[src/rtl/uart_pkg.sv]
// Shared UART definitions: frame state encoding, parity type codes and the
// default data width. Used by both the TX and RX sides.
package uart_pkg;

  localparam int DEFAULT_DATA_WIDTH = 8;
  localparam int STATE_WIDTH        = 3;

  localparam logic PAR_EVEN = 1'b0;
  localparam logic PAR_ODD  = 1'b1;

  typedef enum logic [STATE_WIDTH-1:0] {
    IDLE   = 3'd0,
    SYNC   = 3'd1,
    START  = 3'd2,
    DATA   = 3'd3,
    PARITY = 3'd4,
    STOP   = 3'd5
  } tx_state_e;

endpackage

[src/rtl/uart_tx_ctrl_if.sv]
// Parallel-side handshake of the UART transmitter: byte, request, parity
// options going in; busy and frame-complete status coming back.
import uart_pkg::*;

interface uart_tx_ctrl_if #(
  parameter int DATA_WIDTH = DEFAULT_DATA_WIDTH
);

  logic [DATA_WIDTH-1:0] i_data;
  logic                  i_data_valid;
  logic                  i_par_en;
  logic                  i_par_typ;
  logic                  o_busy;
  logic                  o_done;

  // Producer of bytes (the system side)
  modport master (
    output i_data, i_data_valid, i_par_en, i_par_typ,
    input  o_busy, o_done
  );

  // The transmitter itself
  modport slave (
    input  i_data, i_data_valid, i_par_en, i_par_typ,
    output o_busy, o_done
  );

endinterface

[src/rtl/uart_parity_calc.sv]
// Combinational parity generator: XOR-reduce of the data word, seeded with 1
// for odd parity so the result is inverted. Shared with the RX checker.
module uart_parity_calc
  import uart_pkg::*;
#(
  parameter int DATA_WIDTH = DEFAULT_DATA_WIDTH
) (
  input  logic [DATA_WIDTH-1:0] data,
  input  logic                  par_typ,
  output logic                  par_bit
);

  logic [DATA_WIDTH:0] xor_chain;

  // Seed selects even/odd; each stage folds in one data bit
  assign xor_chain[0] = (par_typ == PAR_ODD);

  genvar gi;
  generate
    for (gi = 0; gi < DATA_WIDTH; gi++) begin : g_xor
      assign xor_chain[gi+1] = xor_chain[gi] ^ data[gi];
    end
  endgenerate

  assign par_bit = xor_chain[DATA_WIDTH];

endmodule

[src/rtl/uart_tx_ctrl.sv]
// UART transmit controller: accepts a byte on the handshake interface and
// serialises start, data (LSB first), optional parity and stop, one bit per
// baud tick. A SYNC state waits for the first tick so every bit is a full
// tick period. All outputs come straight from registers.
module uart_tx_ctrl
  import uart_pkg::*;
#(
  parameter int DATA_WIDTH = DEFAULT_DATA_WIDTH,
  parameter int CNT_WIDTH  = 3
) (
  input  logic                i_clk,
  input  logic                i_rst,
  input  logic                i_baud_tick,
  uart_tx_ctrl_if.slave       tx_if,
  output logic                o_tx_out,
  output logic                o_cnt_en
);

  localparam logic [CNT_WIDTH-1:0] LAST_IDX = CNT_WIDTH'(DATA_WIDTH - 1);

  tx_state_e             state_reg, state_next;
  logic [DATA_WIDTH-1:0] shift_reg, shift_next;
  logic [CNT_WIDTH-1:0]  bit_idx_reg, bit_idx_next;
  logic                  par_en_reg, par_en_next;
  logic                  par_bit_reg, par_bit_next;
  logic                  tx_reg, tx_next;
  logic                  busy_reg, busy_next;
  logic                  done_reg, done_next;
  logic                  cnt_en_reg, cnt_en_next;
  logic                  par_bit_calc;

  // Parity is computed from the live inputs and captured on accept
  uart_parity_calc #(.DATA_WIDTH(DATA_WIDTH)) u_parity (
    .data    (tx_if.i_data),
    .par_typ (tx_if.i_par_typ),
    .par_bit (par_bit_calc)
  );

  // Frame sequencing: next state, datapath updates and next output values
  always_comb begin
    state_next   = state_reg;
    shift_next   = shift_reg;
    bit_idx_next = bit_idx_reg;
    par_en_next  = par_en_reg;
    par_bit_next = par_bit_reg;
    tx_next      = tx_reg;
    busy_next    = busy_reg;
    done_next    = 1'b0;
    cnt_en_next  = 1'b0;

    case (state_reg)
      IDLE: begin
        tx_next   = 1'b1;
        busy_next = 1'b0;
        if (tx_if.i_data_valid) begin
          shift_next   = tx_if.i_data;
          par_en_next  = tx_if.i_par_en;
          par_bit_next = par_bit_calc;
          busy_next    = 1'b1;
          state_next   = SYNC;
        end
      end
      SYNC: begin
        tx_next = 1'b1;
        if (i_baud_tick) begin
          tx_next    = 1'b0;
          state_next = START;
        end
      end
      START: begin
        if (i_baud_tick) begin
          tx_next      = shift_reg[0];
          bit_idx_next = '0;
          state_next   = DATA;
        end
      end
      DATA: begin
        if (i_baud_tick) begin
          cnt_en_next = 1'b1;
          shift_next  = shift_reg >> 1;
          if (bit_idx_reg == LAST_IDX) begin
            bit_idx_next = '0;
            if (par_en_reg) begin
              tx_next    = par_bit_reg;
              state_next = PARITY;
            end else begin
              tx_next    = 1'b1;
              state_next = STOP;
            end
          end else begin
            bit_idx_next = bit_idx_reg + CNT_WIDTH'(1);
            tx_next      = shift_reg[1];
          end
        end
      end
      PARITY: begin
        if (i_baud_tick) begin
          tx_next    = 1'b1;
          state_next = STOP;
        end
      end
      STOP: begin
        tx_next = 1'b1;
        if (i_baud_tick) begin
          busy_next  = 1'b0;
          done_next  = 1'b1;
          state_next = IDLE;
        end
      end
      default: begin
        tx_next    = 1'b1;
        busy_next  = 1'b0;
        state_next = IDLE;
      end
    endcase
  end

  // State and output registers; reset aborts any frame and idles the line
  always_ff @(posedge i_clk or negedge i_rst) begin
    if (!i_rst) begin
      state_reg   <= IDLE;
      shift_reg   <= '0;
      bit_idx_reg <= '0;
      par_en_reg  <= 1'b0;
      par_bit_reg <= 1'b0;
      tx_reg      <= 1'b1;
      busy_reg    <= 1'b0;
      done_reg    <= 1'b0;
      cnt_en_reg  <= 1'b0;
    end else begin
      state_reg   <= state_next;
      shift_reg   <= shift_next;
      bit_idx_reg <= bit_idx_next;
      par_en_reg  <= par_en_next;
      par_bit_reg <= par_bit_next;
      tx_reg      <= tx_next;
      busy_reg    <= busy_next;
      done_reg    <= done_next;
      cnt_en_reg  <= cnt_en_next;
    end
  end

  assign o_tx_out     = tx_reg;
  assign o_cnt_en     = cnt_en_reg;
  assign tx_if.o_busy = busy_reg;
  assign tx_if.o_done = done_reg;

endmodule

[src/flat_wrapper.sv]
// flat-port wrapper written by rule: the top's interface ports become plain ports
module uart_tx_ctrl_flat import uart_pkg::*;
#(
  parameter int DATA_WIDTH = DEFAULT_DATA_WIDTH,
  parameter int CNT_WIDTH  = 3
)
  (i_clk, i_rst, i_baud_tick, o_tx_out, o_cnt_en, tx_if_i_data, tx_if_i_data_valid, tx_if_i_par_en, tx_if_i_par_typ, tx_if_o_busy, tx_if_o_done);
  uart_tx_ctrl_if #(.DATA_WIDTH(DATA_WIDTH)) tx_if_i ();
  input  logic i_clk;
  input  logic i_rst;
  input  logic i_baud_tick;
  output logic o_tx_out;
  output logic o_cnt_en;
  input wire logic [$bits(tx_if_i.i_data)-1:0] tx_if_i_data;
  input wire logic [$bits(tx_if_i.i_data_valid)-1:0] tx_if_i_data_valid;
  input wire logic [$bits(tx_if_i.i_par_en)-1:0] tx_if_i_par_en;
  input wire logic [$bits(tx_if_i.i_par_typ)-1:0] tx_if_i_par_typ;
  output wire logic [$bits(tx_if_i.o_busy)-1:0] tx_if_o_busy;
  output wire logic [$bits(tx_if_i.o_done)-1:0] tx_if_o_done;
  assign tx_if_i.i_data = tx_if_i_data;
  assign tx_if_i.i_data_valid = tx_if_i_data_valid;
  assign tx_if_i.i_par_en = tx_if_i_par_en;
  assign tx_if_i.i_par_typ = tx_if_i_par_typ;
  assign tx_if_o_busy = tx_if_i.o_busy;
  assign tx_if_o_done = tx_if_i.o_done;
  uart_tx_ctrl #(.DATA_WIDTH(DATA_WIDTH), .CNT_WIDTH(CNT_WIDTH)) u_core (.i_clk(i_clk), .i_rst(i_rst), .i_baud_tick(i_baud_tick), .tx_if(tx_if_i), .o_tx_out(o_tx_out), .o_cnt_en(o_cnt_en));
endmodule
[config.mk]
export PLATFORM = asap7
export DESIGN_NAME = uart_tx_ctrl_flat
export DESIGN_NICKNAME = d
export VERILOG_FILES = /design/src/rtl/uart_pkg.sv /design/src/rtl/uart_tx_ctrl_if.sv /design/src/rtl/uart_parity_calc.sv /design/src/rtl/uart_tx_ctrl.sv /design/src/flat_wrapper.sv
export SDC_FILE = /design/constraint.sdc
export NUM_CORES = 1
export LEC_CHECK = 0
export BUFFER_PORTS_ARGS = -buffer_cell BUFx2_ASAP7_75t_R
export CORE_MARGIN = 1
export CORE_UTILIZATION = 25
export CORNER = BC
export DETAILED_ROUTE_END_ITERATION = 12
export GPL_TIMING_DRIVEN = 0
export PLACE_DENSITY_LB_ADDON = 0.12
export SLEW_MARGIN = 30
export SYNTH_ARGS = -nofsm -noshare
export SYNTH_HDL_FRONTEND = slang
export SYNTH_HIERARCHICAL = 1
export SYNTH_MINIMUM_KEEP_SIZE = 0
export SYNTH_SLANG_ARGS = --single-unit
[constraint.sdc]
# times in ps, capacitances in fF
create_clock -name i_clk -period 430 [get_ports i_clk]
set_clock_uncertainty 5 [all_clocks]
set_input_delay 86 -clock i_clk [delete_from_list [all_inputs] [get_ports i_clk]]
set_output_delay 86 -clock i_clk [all_outputs]
set_load 2 [all_outputs]
==> run summary, run 1 <==
The run finished with clean final reports. The worst hold path class is reg -> reg. Summing all placed instances gives a cell area of 22.5 um2.

The setup violation total in the final timing report came out at 0. The number of warnings printed during yosys synthesis is 34. The critical path is of the reg -> out type.

Global routing finished with a remaining overflow of 0. The number of port buffers is 16. Among all flip-flop cells after synthesis, the most frequent one is DFFASRHQNx1_ASAP7_75t_R. The number of buffers created by CTS is 3.

The most common cell after layout, fill and taps aside is BUFx2_ASAP7_75t_R. The detailed-routing iteration count for the pre-antenna-repair pass came out at 3. The placeable core region is 71.9 um2. Dividing the detail-routed wire length by the instance count gives 1.64 um. The number of flip-flops in the largest register came out at 8.

The launching point of the worst reg2reg path is u_core/state_reg[1]. Clock tree synthesis selected as its root buffer the cell BUFx2_ASAP7_75t_R. The adder-cell share of the synthesized area is 0. Setup repair after global routing left no endpoint under its margin.

The first-pass GRT wire length came out at 623 um. The proportion of synthesized chip area in sequential cells is 0.406. The relative max-transition margin is 0.789. The max-slew violation total from the final report came to 0. On the critical path, the stage with the largest delay is an instance of DFFASRHQNx1_ASAP7_75t_R. The final antenna-violating net count is 0. The total wirelength of the detailed-routed design came out at 382 um. The total standard cell area after synthesis is 18.7 um2. The maximum single-stage delay on the critical path is 45 ps. The async set-or-reset flop fraction in the synthesized netlist came out at 1.00. The synthesized-area fraction occupied by xor and xnor cells is 0.0710.

In this run the critical register-to-register path is captured at u_core/bit_idx_reg[2]. The number of cell instances on the worst register-to-register path is 5. Once layout is done, the placed cells without fillers occupy 22.7 um2. The hold-critical path depth came out at 1. The aggregate global-route resource usage is 0.0440. The via count came out at 1,303. The distinct cell type count of the synthesized netlist is 34. The fraction of layout cells with a size suffix above 1 is 0.333. The total number of H-tree levels came out at 1. The number of DRC violations after detailed-routing iteration 0 is 33. The buffers inserted during post-CTS setup optimization is 0. The largest net degree at the start of global routing is 21. The post-route worst setup slack came out at 237 ps.

The via count normalized by instance count came out at 5.59. The area fraction in compound gates after synthesis came out at 0.252. The wire-length estimate of the detail-placed layout is 284 um. The most critical setup path has its startpoint at u_core/o_tx_out. The worst setup path is launched from a register. The repair_antennas step left the layout with diodes totalling 0. At the pin with the least slew margin, the transition time is 67.6 ps. In this run the worst path has a maximum fanout of 2.

The arrival time reported for the critical path endpoint came out at 102 ps. A synthesized cell averages 0.140 um2. The minimum clock period came out at 193 ps. The congestion estimate from routability-driven global placement came to 0.523. The number of hold-repair buffers added at the cts stage is 0. Walking the worst path, the cells encountered are INVx1 > BUFx2.

In the routed design, unresolved DRC markers number 0. The number of global-route vias before repair came out at 1,297. The final worst-path cycle share came out at 0.449. The area of the die is 113 um2. The synthesized instance count is 133. After synthesis, the largest family of logic cells by area is compound AO/OA/AOI/OAI gates. The number of violations of the max-capacitance limit is 0.

At the placement stage, the worst setup path has a slack of 220 ps. The y dimension of the die is 10.6 um. The required time at the endpoint of the critical path is 339 ps. The library cells used most frequently in the layout, excluding fill and tap cells, are BUFx2_ASAP7_75t_R (22), AO21x1_ASAP7_75t_R (21), DFFASRHQNx1_ASAP7_75t_R (20), TIEHIx1_ASAP7_75t_R (20), INVx1_ASAP7_75t_R (17). The maximum vdd drop is 2540 uV.

The clock-pin slew on the worst setup and hold paths is 25 ps. TritonCTS built the clock tree. The starting density of the core is 0.260.

The clock latency reported for the late side of the worst-skew pair is 34 ps. The analysis attributes to cell leakage a power of 11.5 nW. The reg2reg setup slack came out at 256 ps. The die extent in x came out at 10.6 um. For this design, the sink count on the clock tree is 20. The quantity of gates resized following cts came out at 0. The maximum number of buffers from clock root to sink came out at 2. The highest achievable clock rate came out at 5180 MHz. The count of final hold-check violations came to 0. Compared with the post-synthesis result, the final layout area differs by 21.5%. The kind of end point of the critical path is an output pin. The number of nets in the finished design is 187.

The most critical setup path has its endpoint at o_tx_out. Of the total synthesized cell area, the portion taken by AND, OR, NAND and NOR gates is 0.176. In the final timing run, aggregate negative setup slack is 0 ps. 18 I/O pins were placed. After synthesis the netlist holds a flip-flop and latch count of 20. The power per standard cell area is 18,300 nW/um2. The site row count is 31.
[Yosys cell counts (2+ instances only)]
cell	n	area [um2]
OAI21x1_ASAP7_75t_R	5	0.583
AND2x2_ASAP7_75t_R	3	0.262
DFFASRHQNx1_ASAP7_75t_R	20	7.58
AND3x1_ASAP7_75t_R	5	0.437
AO22x1_ASAP7_75t_R	2	0.262
OA21x2_ASAP7_75t_R	7	0.714
XNOR2x2_ASAP7_75t_R	3	0.481
BUFx2_ASAP7_75t_R	3	0.219
AO21x1_ASAP7_75t_R	21	1.84
BUFx6f_ASAP7_75t_R	3	0.437
OR4x2_ASAP7_75t_R	3	0.350
XNOR2x1_ASAP7_75t_R	3	0.525
OR2x2_ASAP7_75t_R	2	0.175
NAND2x1_ASAP7_75t_R	5	0.437
XOR2x2_ASAP7_75t_R	2	0.321
OA211x2_ASAP7_75t_R	3	0.350
NOR2x1_ASAP7_75t_R	5	0.437
INVx1_ASAP7_75t_R	17	0.744
OR3x1_ASAP7_75t_R	2	0.175
AND4x1_ASAP7_75t_R	5	0.510
[per-stage QoR]
| step | hold slack (ps) | total power, mW | cells | util |
|---|---|---|---|---|
| finish | 38.6 | 0.414 | 233 | 0.316 |
| global route | 40.6 | 0.431 | 233 | 0.316 |
| CTS | 39.1 | 0.417 | 233 | 0.316 |
| detailed placement | 38.6 | 0.386 | 230 | 0.313 |
| global placement | 37.3 | 0.386 | 230 | 0.313 |
| floorplan | 35.9 | 0.354 | 152 | - |
[per-layer routing]
metal,wire length [um],track usage,vias to the layer above,part of all wire
M7,0,0,-,0
M6,0,0,0,0
M5,6,0.00750,0,0.016
M4,26,0.0198,7,0.068
M3,185,0.0878,47,0.48
M2,164,0.0989,745,0.43
M1,-,-,504,-
[worst max-delay path: cells and delay by family (launching register included)]
family	cells	cell delay, ps
flip-flops	1	45
buffers and inverters	2	23
[cell type report]
cell class / instances / area, um2
Inverter: 18 / 0.816
Multi-Input combinational cell: 86 / 9.32
Fill cell: 369 / 49.2
Tie cell: 20 / 0.875
Buffer: 8 / 0.919
Tap cell: 62 / 1.81
Timing Repair Buffer: 16 / 1.17
Sequential cell: 20 / 7.58
Clock buffer: 3 / 0.219
[cell families (layout without fill, tap and decap cells)]
family | Yosys count | count (layout)
buffers and inverters | 26 | 45
XOR/XNOR | 8 | 8
AO/OA/AOI/OAI | 44 | 44
flip-flops | 20 | 20
AND/OR/NAND/NOR | 34 | 34
other | 1 | 20
[worst min path at each step]
stage	startpoint	to
2_1_floorplan	u_core/bit_idx_reg[2]	u_core/bit_idx_reg[2]
3_3_place_gp	u_core/bit_idx_reg[2]	u_core/bit_idx_reg[2]
3_5_place_dp	u_core/bit_idx_reg[2]	u_core/bit_idx_reg[2]
4_1_cts	u_core/bit_idx_reg[2]	u_core/bit_idx_reg[2]
5_1_grt	u_core/bit_idx_reg[2]	u_core/bit_idx_reg[2]
6_report	u_core/bit_idx_reg[2]	u_core/bit_idx_reg[2]
[where the power goes]
part / switching, mW / leakage (nW) / internal [mW]
logic: 0.120 / 9.01 / 0.131
clock network: 0.0216 / 0.130 / 0.00958
registers: 0.0203 / 2.33 / 0.111
total: 0.162 / 11.5 / 0.252
No activity file was read; power rests on OpenSTA's default activity.
==> inputs of run 2 (changes only) <==
--- a/config.mk
+++ b/config.mk
@@ -5,6 +5,7 @@
 export SDC_FILE = /design/constraint.sdc
 export NUM_CORES = 1
 export LEC_CHECK = 0
+export ABC_AREA = 1
 export BUFFER_PORTS_ARGS = -buffer_cell BUFx2_ASAP7_75t_R
 export CORE_MARGIN = 1
 export CORE_UTILIZATION = 25
==> constraint.sdc (replaced) <==
# times in ps, capacitances in fF
create_clock -name i_clk -period 160 [get_ports i_clk]
set_clock_uncertainty 5 [all_clocks]
set_input_delay 32 -clock i_clk [delete_from_list [all_inputs] [get_ports i_clk]]
set_output_delay 32 -clock i_clk [all_outputs]
set_load 2 [all_outputs]
==> run summary, run 2 <==
The area of the die is 123 um2 (was 113 um2). Commonest cells after routing, fill and taps aside: BUFx2_ASAP7_75t_R (21), DFFASRHQNx1_ASAP7_75t_R (20), TIEHIx1_ASAP7_75t_R (20), NAND2x1_ASAP7_75t_R (18), BUFx3_ASAP7_75t_R (17) (was BUFx2_ASAP7_75t_R (22), AO21x1_ASAP7_75t_R (21), DFFASRHQNx1_ASAP7_75t_R (20), TIEHIx1_ASAP7_75t_R (20), INVx1_ASAP7_75t_R (17)). The dominant cell type by area after synthesis is DFFASRHQNx1_ASAP7_75t_R (unchanged). The number of flip-flops in the largest register was 8 (unchanged). The total power consumption of the routed design came to 1.26 mW (was 414 uW).

The minimum clock period is 173 ps. The share of power burned in combinational logic is 0.653 (was 0.607). The number of violations of the max-capacitance limit was 0 (unchanged). The number of cell instances on the worst register-to-register path is 7 (was 5). The setup violation total in the final timing report was 15 (was 0). The buffer cell driving the clock tree root is BUFx2_ASAP7_75t_R (unchanged). The most common cell after layout, fill and taps aside was BUFx2_ASAP7_75t_R (unchanged).

The maximum vdd drop is 8040 uV (was 2540 uV). The number of DRC violations after detailed-routing iteration 0 was 16 (was 33). The worst hold path class is in -> async (was reg -> reg).

The area growth from synthesis to layout is 32.5% (was 21.5%). The leakage power total came to 15.2 nW (was 11.5 nW). The final antenna-violating net count was 0 (unchanged).

The number of nets in the finished design came out at 226 (was 187). The relative max-transition margin is 0.786 (was 0.789). The power share of the sequential group is 0.271 (was 0.318). The distinct cell type count of the synthesized netlist came to 27 (was 34).

The reg-to-reg critical path endpoint was u_core/state_reg[1] (was u_core/bit_idx_reg[2]). The net switching power is 561 uW (was 162 uW). The type of the worst setup path is reg -> reg (was reg -> out).

The remaining global-route overflow came out at 0 (unchanged). The slew at the pin with the worst max-slew slack is 68.3 ps (was 67.6 ps). The endpoint of the most critical setup path is u_core/state_reg[1] (was o_tx_out). The top-level I/O count is 18 (unchanged). The post-route worst setup slack came out at -12.6 ps (was 237 ps). The total wirelength of the detailed-routed design came to 408 um (was 382 um). The detailed-routing iteration count for the pre-antenna-repair pass came out at 2 (was 3).

The async set-or-reset flop fraction in the synthesized netlist is 1.00 (unchanged). The maximum fanout encountered on the critical timing path came to 7 (was 2). Setup repair after global routing missed its margin: true (was false). Top cells by instance count after synthesis: DFFASRHQNx1_ASAP7_75t_R (20), NAND2x1_ASAP7_75t_R (19), INVx1_ASAP7_75t_R (17) (was AO21x1_ASAP7_75t_R (21), DFFASRHQNx1_ASAP7_75t_R (20), INVx1_ASAP7_75t_R (17)). The internal power consumption came out at 696 uW (was 252 uW). The via count normalized by instance count was 5.13 (was 5.59). The number of port buffers came out at 17 (was 16).

The site row count came to 33 (was 31). The number of warnings printed during yosys synthesis was 34 (unchanged). The number of buffers created by CTS came out at 3 (unchanged).

The count of final hold-check violations came to 0 (unchanged). The required time at the endpoint of the critical path came out at 180 ps (was 339 ps). The proportion of synthesized chip area in sequential cells is 0.368 (was 0.406). The maximum number of buffers from clock root to sink is 2 (unchanged). Based on the critical path, the design can be clocked at up to 5790 MHz. The max-slew violation total from the final report is 0 (unchanged). The via count came to 1,422 (was 1,303). The flip-flop and latch count after synthesis was 20 (unchanged). The total number of H-tree levels is 1 (unchanged). The y dimension of the die came out at 11.1 um (was 10.6 um). The starting density of the core came to 0.256 (was 0.260). The aggregate global-route resource usage came out at 0.0432 (was 0.0440).

The TritonCTS clock tree is done (unchanged). The summed negative setup slack over all endpoints is -112 ps (was 0 ps). The detail-routed net length per standard cell was 1.47 um (was 1.64 um). The final reports fail on negative setup slack. The final standard cell count with taps included and fillers excluded is 277 (was 233). The placeable core region is 80.4 um2 (was 71.9 um2). The clock latency reported for the late side of the worst-skew pair is 36 ps (was 34 ps). The synthesized instance count was 150 (was 133).

The clock network fraction of total power came out at 0.076 (was 0.075). The fraction of layout cells with a size suffix above 1 is 0.346 (was 0.333). The most frequently used cell type in the post-synthesis netlist is DFFASRHQNx1_ASAP7_75t_R (was AO21x1_ASAP7_75t_R). The fraction of synthesized cell area taken by the top area cell type is 0.368 (was 0.406). The clock-pin slew on the worst setup and hold paths is 27 ps (was 25 ps). The net switching share of the total power was 0.447 (was 0.392). The DRC violations left is 0 (unchanged). The arrival time reported for the critical path endpoint came out at 192 ps (was 102 ps). The final worst-path cycle share is 1.08. The final antenna diode count came out at 0 (unchanged). The final HPWL from detailed placement is 303 um (was 284 um). The category of the worst setup path launch point is a register (unchanged). The launching point of the worst reg2reg path is u_core/state_reg[1] (unchanged). The final hold slack was 7.43 ps (was 38.6 ps). The number of global-route vias before repair is 1,512 (was 1,297).

Result of the run: finished, violations left (was complete, no violations). The filler cell count came out at 411 (was 369). The largest net degree at the start of global routing came out at 21 (unchanged).

The total standard cell area after synthesis is 20.6 um2 (was 18.7 um2). The most instantiated flip-flop cell in the synthesis netlist is DFFASRHQNx1_ASAP7_75t_R (unchanged). Main area contributors after synthesis: DFFASRHQNx1_ASAP7_75t_R (37%), NAND2x1_ASAP7_75t_R (8.1%), AOI21x1_ASAP7_75t_R (7.9%) (was DFFASRHQNx1_ASAP7_75t_R (41%), AO21x1_ASAP7_75t_R (9.8%), INVx1_ASAP7_75t_R (4.0%)). The kind of end point of the critical path is a register (was output pin). The reg2reg setup slack came out at -13 ps (was 256 ps). The power per standard cell area came to 46,100 nW/um2 (was 18,300 nW/um2). The critical path launch point is u_core/state_reg[1] (was u_core/o_tx_out).

The total instance count after detailed placement came to 252 (was 230). The synthesized area per cell came out at 0.137 um2 (was 0.140 um2). The clock net sink count came out at 20 (unchanged).

The die extent in x came out at 11.1 um (was 10.6 um). The first-pass GRT wire length came to 680 um (was 623 um). The last weighted congestion value of the routability-driven placer came out at 0.526 (was 0.523).
-- run 2: cell count changes after synthesis, sizes merged, moves of 4 or more --
cell	delta
AND3	+7
NAND3	+5
AO21	-19
AND4	-5
XNOR2	-4
NAND2	+19
OAI21	+5
NOR2	+10
OR3	-4
AOI21	+13
-- run 2: how the worst min path moves through the flow --
stage / startpoint / end / cells after the start
2_1_floorplan: i_rst / u_core/o_tx_out / 0
3_3_place_gp: u_core/tx_if.o_busy / u_core/tx_if.o_busy / 1
3_5_place_dp: u_core/tx_if.o_busy / u_core/tx_if.o_busy / 1
4_1_cts: i_rst / u_core/tx_if.o_busy / 2
5_1_grt: i_rst / u_core/tx_if.o_busy / 2
6_report: i_rst / u_core/tx_if.o_busy / 2
-- run 2: cell type report --
cell class              instances  area (um2)  share of cell area
inverters                      20       0.962              0.0353
clock buffers                   3       0.219             0.00802
multi-input cells             104        11.7               0.428
repair buffers                 38        3.30               0.121
well taps                      66        1.92              0.0706
flip-flops and latches         20        7.58               0.278
clock inverters                 1      0.0729             0.00267
tie cells                      20       0.875              0.0321
plain buffers                   5       0.671              0.0246
-- run 2: through the flow --
| step | utilization | instance area, um2 | worst slack (ps) |
|---|---|---|---|
| global placement | 0.306 | 24.6 | -24.8 |
| global route | 0.340 | 27.3 | -15.8 |
| detailed placement | 0.306 | 24.6 | -24.3 |
| finish | 0.340 | 27.3 | -12.6 |
| floorplan | - | 21.4 | -9.15 |
| CTS | 0.335 | 26.9 | -10.1 |
-- run 2: repair_timing --
| action | in CTS | in global routing |
|---|---|---|
| endpoints found under the hold margin | 19 | 0 |
| hold buffers | 1 | 0 |
| pin swaps | 8 | 6 |
| cloned | 0 | 1 |
| resized for setup | 10 | 5 |
| setup buffers | 17 | 2 |
| endpoints found under the setup margin | 17 | 17 |
-- run 2: worst max-delay path, cell delays in order (launching register included) --
cell	delay (ps)
DFFASRHQNx1_ASAP7_75t_R	46
BUFx6f_ASAP7_75t_R	18
NAND2x2_ASAP7_75t_R	15
NOR2x2_ASAP7_75t_R	12
OAI21x1_ASAP7_75t_R	26
BUFx6f_ASAP7_75t_R	20
NAND3x1_ASAP7_75t_R	8
NAND2x1_ASAP7_75t_R	9
-- run 2: kinds of logic after synthesis --
logic type,after synthesis,share of synthesized area
buffers and inverters,25,0.0708
other,1,0.00212
AO/OA/AOI/OAI,35,0.191
XOR/XNOR,6,0.0496
flip-flops,20,0.368
AND/OR/NAND/NOR,63,0.318
-- run 2: metal layers --
metal / track usage / wire length [um] / vias to the layer above
M1: - / - / 581
M2: 0.0864 / 155 / 787
M3: 0.0959 / 221 / 45
M4: 0.00986 / 18 / 9
M5: 0.0164 / 12 / 0
M6: 0 / 0 / 0
M7: 0 / 0 / -
-- run 2: power groups by stage --
stage               combinational (mW)  clock [mW]  sequential, mW
global placement                 0.669           0           0.350
detailed placement               0.670           0           0.350
global route                     0.855       0.103           0.345
CTS                              0.801      0.0983           0.341
finish                           0.821      0.0951           0.341
floorplan                        0.591           0           0.344
==> inputs of run 3 (changes only) <==
--- a/config.mk
+++ b/config.mk
@@ -8,11 +8,12 @@
 export ABC_AREA = 1
 export BUFFER_PORTS_ARGS = -buffer_cell BUFx2_ASAP7_75t_R
 export CORE_MARGIN = 1
-export CORE_UTILIZATION = 25
+export CORE_UTILIZATION = 53
 export CORNER = BC
 export DETAILED_ROUTE_END_ITERATION = 12
 export GPL_TIMING_DRIVEN = 0
 export PLACE_DENSITY_LB_ADDON = 0.12
+export SETUP_SLACK_MARGIN = 10.0
 export SLEW_MARGIN = 30
 export SYNTH_ARGS = -nofsm -noshare
 export SYNTH_HDL_FRONTEND = slang
==> run summary, run 3 (synthesized netlist as in run 2, its figures left out) <==
Result of the run: finished, violations left (unchanged). Violated checks: negative setup slack (unchanged). The number of port buffers came out at 17 (unchanged). Setup repair after global routing missed its margin: true (unchanged). The via count normalized by instance count is 5.95 (was 5.13).

The number of cell instances on the worst register-to-register path is 7 (unchanged). The buffer cell driving the clock tree root is BUFx2_ASAP7_75t_R (unchanged). The post-route worst setup slack came out at -12.3 ps (was -12.6 ps). The DRC violations left is 0 (unchanged). The total wirelength of the detailed-routed design came out at 423 um (was 408 um). The remaining global-route overflow came out at 0 (unchanged). The site row count came out at 22 (was 33).

The routing usage on M3 was 0.175 (was 0.0959). The final antenna-violating net count is 0 (unchanged). The minimum clock period came out at 172 ps (was 173 ps). The total instance count after detailed placement is 230 (was 252). The TritonCTS clock tree is done (unchanged). The M2 wire length came out at 151 um (was 155 um). The share of power burned in combinational logic was 0.670 (was 0.653).

The aggregate global-route resource usage came out at 0.0796 (was 0.0432). The number of DRC violations after detailed-routing iteration 0 is 26 (was 16). The clock net sink count came out at 20 (unchanged). The power per standard cell area is 48,100 nW/um2 (was 46,100 nW/um2).

The area of placed instances came to 23.9 um2 (was 24.6 um2). The highest achievable clock rate came to 5800 MHz (was 5790 MHz). The leakage power total came out at 16.2 nW (was 15.2 nW). The largest net degree at the start of global routing came to 21 (unchanged). The net switching share of the total power is 0.443 (was 0.447).

The area growth from synthesis to layout came out at 33.6% (was 32.5%). The internal power consumption came out at 737 uW (was 696 uW). The kind of end point of the critical path is a register (unchanged).

The number of buffers created by CTS was 3 (unchanged). The clock network fraction of total power is 0.073 (was 0.076). The y dimension of the die is 8.23 um (was 11.1 um). The via count is 1,554 (was 1,422). The last weighted congestion value of the routability-driven placer came out at 0.471 (was 0.526). The area of the die is 67.8 um2 (was 123 um2). The most common cell after layout, fill and taps aside is BUFx2_ASAP7_75t_R (unchanged). The final core utilization is 0.752 (was 0.340). The final worst-path cycle share came out at 1.08 (about the same). The maximum vdd drop came out at 13,300 uV (was 8040 uV). The number of global-route vias before repair is 1,479 (was 1,512). The global routing M4 resource utilization is 0.0166 (was 0.00986).

The clock latency reported for the late side of the worst-skew pair was 36 ps (about the same). The starting density of the core was 0.563 (was 0.256). The category of the worst setup path launch point is a register (unchanged). The required time at the endpoint of the critical path came out at 178 ps (was 180 ps). The slew at the pin with the worst max-slew slack is 67.3 ps (was 68.3 ps). The number of violations of the max-capacitance limit came out at 0 (unchanged).

The count of final hold-check violations came out at 0 (unchanged). The first-pass GRT wire length came out at 680 um (unchanged). The number of flip-flops in the largest register was 8 (unchanged).

The die extent in x is 8.23 um (was 11.1 um). The fraction of layout cells with a size suffix above 1 is 0.359 (was 0.346). Commonest cells after routing, fill and taps aside: BUFx2_ASAP7_75t_R (21), DFFASRHQNx1_ASAP7_75t_R (20), TIEHIx1_ASAP7_75t_R (20), NAND2x1_ASAP7_75t_R (19), BUFx3_ASAP7_75t_R (19) (was BUFx2_ASAP7_75t_R (21), DFFASRHQNx1_ASAP7_75t_R (20), TIEHIx1_ASAP7_75t_R (20), NAND2x1_ASAP7_75t_R (18), BUFx3_ASAP7_75t_R (17)). The total non-filler cell area in the finished layout came out at 27.5 um2 (was 27.3 um2). The net switching power came out at 587 uW (was 561 uW). The maximum number of buffers from clock root to sink came to 2 (unchanged).

The placeable core region came to 36.6 um2 (was 80.4 um2). The final antenna diode count came out at 0 (unchanged). The top-level I/O count came to 18 (unchanged). The type of the worst setup path is reg -> reg (unchanged).

The number of nets in the finished design was 232 (was 226). The detailed-routing iteration count for the pre-antenna-repair pass is 2 (unchanged). The relative max-transition margin came out at 0.790 (was 0.786). The setup violation total in the final timing report came to 16 (was 15). The final standard cell count with taps included and fillers excluded was 261 (was 277). The global-route layer with the greatest usage is M3 (unchanged).

The worst hold path class is in -> async (unchanged). The final HPWL from detailed placement came out at 280 um (was 303 um). The power share of the sequential group is 0.257 (was 0.271).

The worst slack at placement is -21.8 ps (was -24.3 ps). The detailed-routed wire length on M4 was 35 um (was 18 um). The max-slew violation total from the final report came to 0 (unchanged).

The maximum fanout encountered on the critical timing path came out at 6 (was 7). The M2 usage in global routing came out at 0.173 (was 0.0864). The arrival time reported for the critical path endpoint came out at 191 ps (was 192 ps). The total power consumption of the routed design is 1.32 mW (was 1.26 mW).

The routed wire length on M3 is 228 um (was 221 um). The total number of H-tree levels is 1 (unchanged). The clock-pin slew on the worst setup and hold paths came out at 28 ps (was 27 ps). The detail-routed net length per standard cell is 1.62 um (was 1.47 um).
run 3: changes by cell type in the layout (fill, tap and decap cells not counted), sizes merged:
cell   previous run  this run
BUF              46        51
NAND2            25        26
run 3: critical path: stages (launching register included):
cell                     delay, ps
DFFASRHQNx1_ASAP7_75t_R         47
BUFx6f_ASAP7_75t_R              18
NAND2x2_ASAP7_75t_R             17
NOR2x2_ASAP7_75t_R              12
OAI21x1_ASAP7_75t_R             19
BUFx3_ASAP7_75t_R               19
NOR2x1_ASAP7_75t_R               9
AOI21x1_ASAP7_75t_R             10
run 3: worst paths after layout:
kind	slack [ps]	endpoint	startpoint
worst max-delay path	-12	u_core/o_tx_out	u_core/state_reg[1]
worst min-delay path	7	u_core/state_reg[0]	i_rst
worst max register to register	-12	u_core/o_tx_out	u_core/state_reg[1]
worst min register to register	35	u_core/shift_reg[7]	u_core/shift_reg[7]
max in group asynchronous	109	u_core/o_tx_out	i_rst
min in group i_clk	10	u_core/par_en_reg	tx_if_i_par_en
run 3: timing repair:
item / in CTS / in global routing
setup buffers: 20 / 4
pin swaps: 12 / 9
endpoints found under the setup margin: 19 / 20
gates resized for setup: 15 / 2
gates cloned: 2 / 0
hold endpoints to repair: 19 / 0
hold buffers: 1 / 0
run 3: per-stage QoR:
step	TNS [ps]	hold slack, ps
after CTS	-97.5	8.33
after detailed placement	-276	33.5
after global routing	-207	6.48
after global placement	-267	33.3
final	-129	6.94
after floorplan	-99.8	1.21
run 3: cell type report:
class	instances	area (um2)
multi-input cells	105	12.0
fillers	181	9.05
flip-flops and latches	20	7.58
repair buffers	43	3.91
well taps	44	1.28
inverters	20	0.948
tie cells	20	0.875
plain buffers	5	0.671
clock buffers	3	0.219
clock inverters	1	0.0729
run 3: routing by layer:
metal,up-vias,part of all wire
M6,0,0
M2,864,0.36
M4,7,0.083
M3,90,0.54
M1,593,-
M7,-,0
M5,0,0.019
run 3: power groups by stage:
stage / sequential (mW) / combinational, mW / clock, mW
floorplan: 0.344 / 0.591 / 0
global placement: 0.348 / 0.656 / 0
detailed placement: 0.350 / 0.665 / 0
CTS: 0.341 / 0.845 / 0.0944
global route: 0.344 / 0.919 / 0.0996
finish: 0.340 / 0.887 / 0.0972
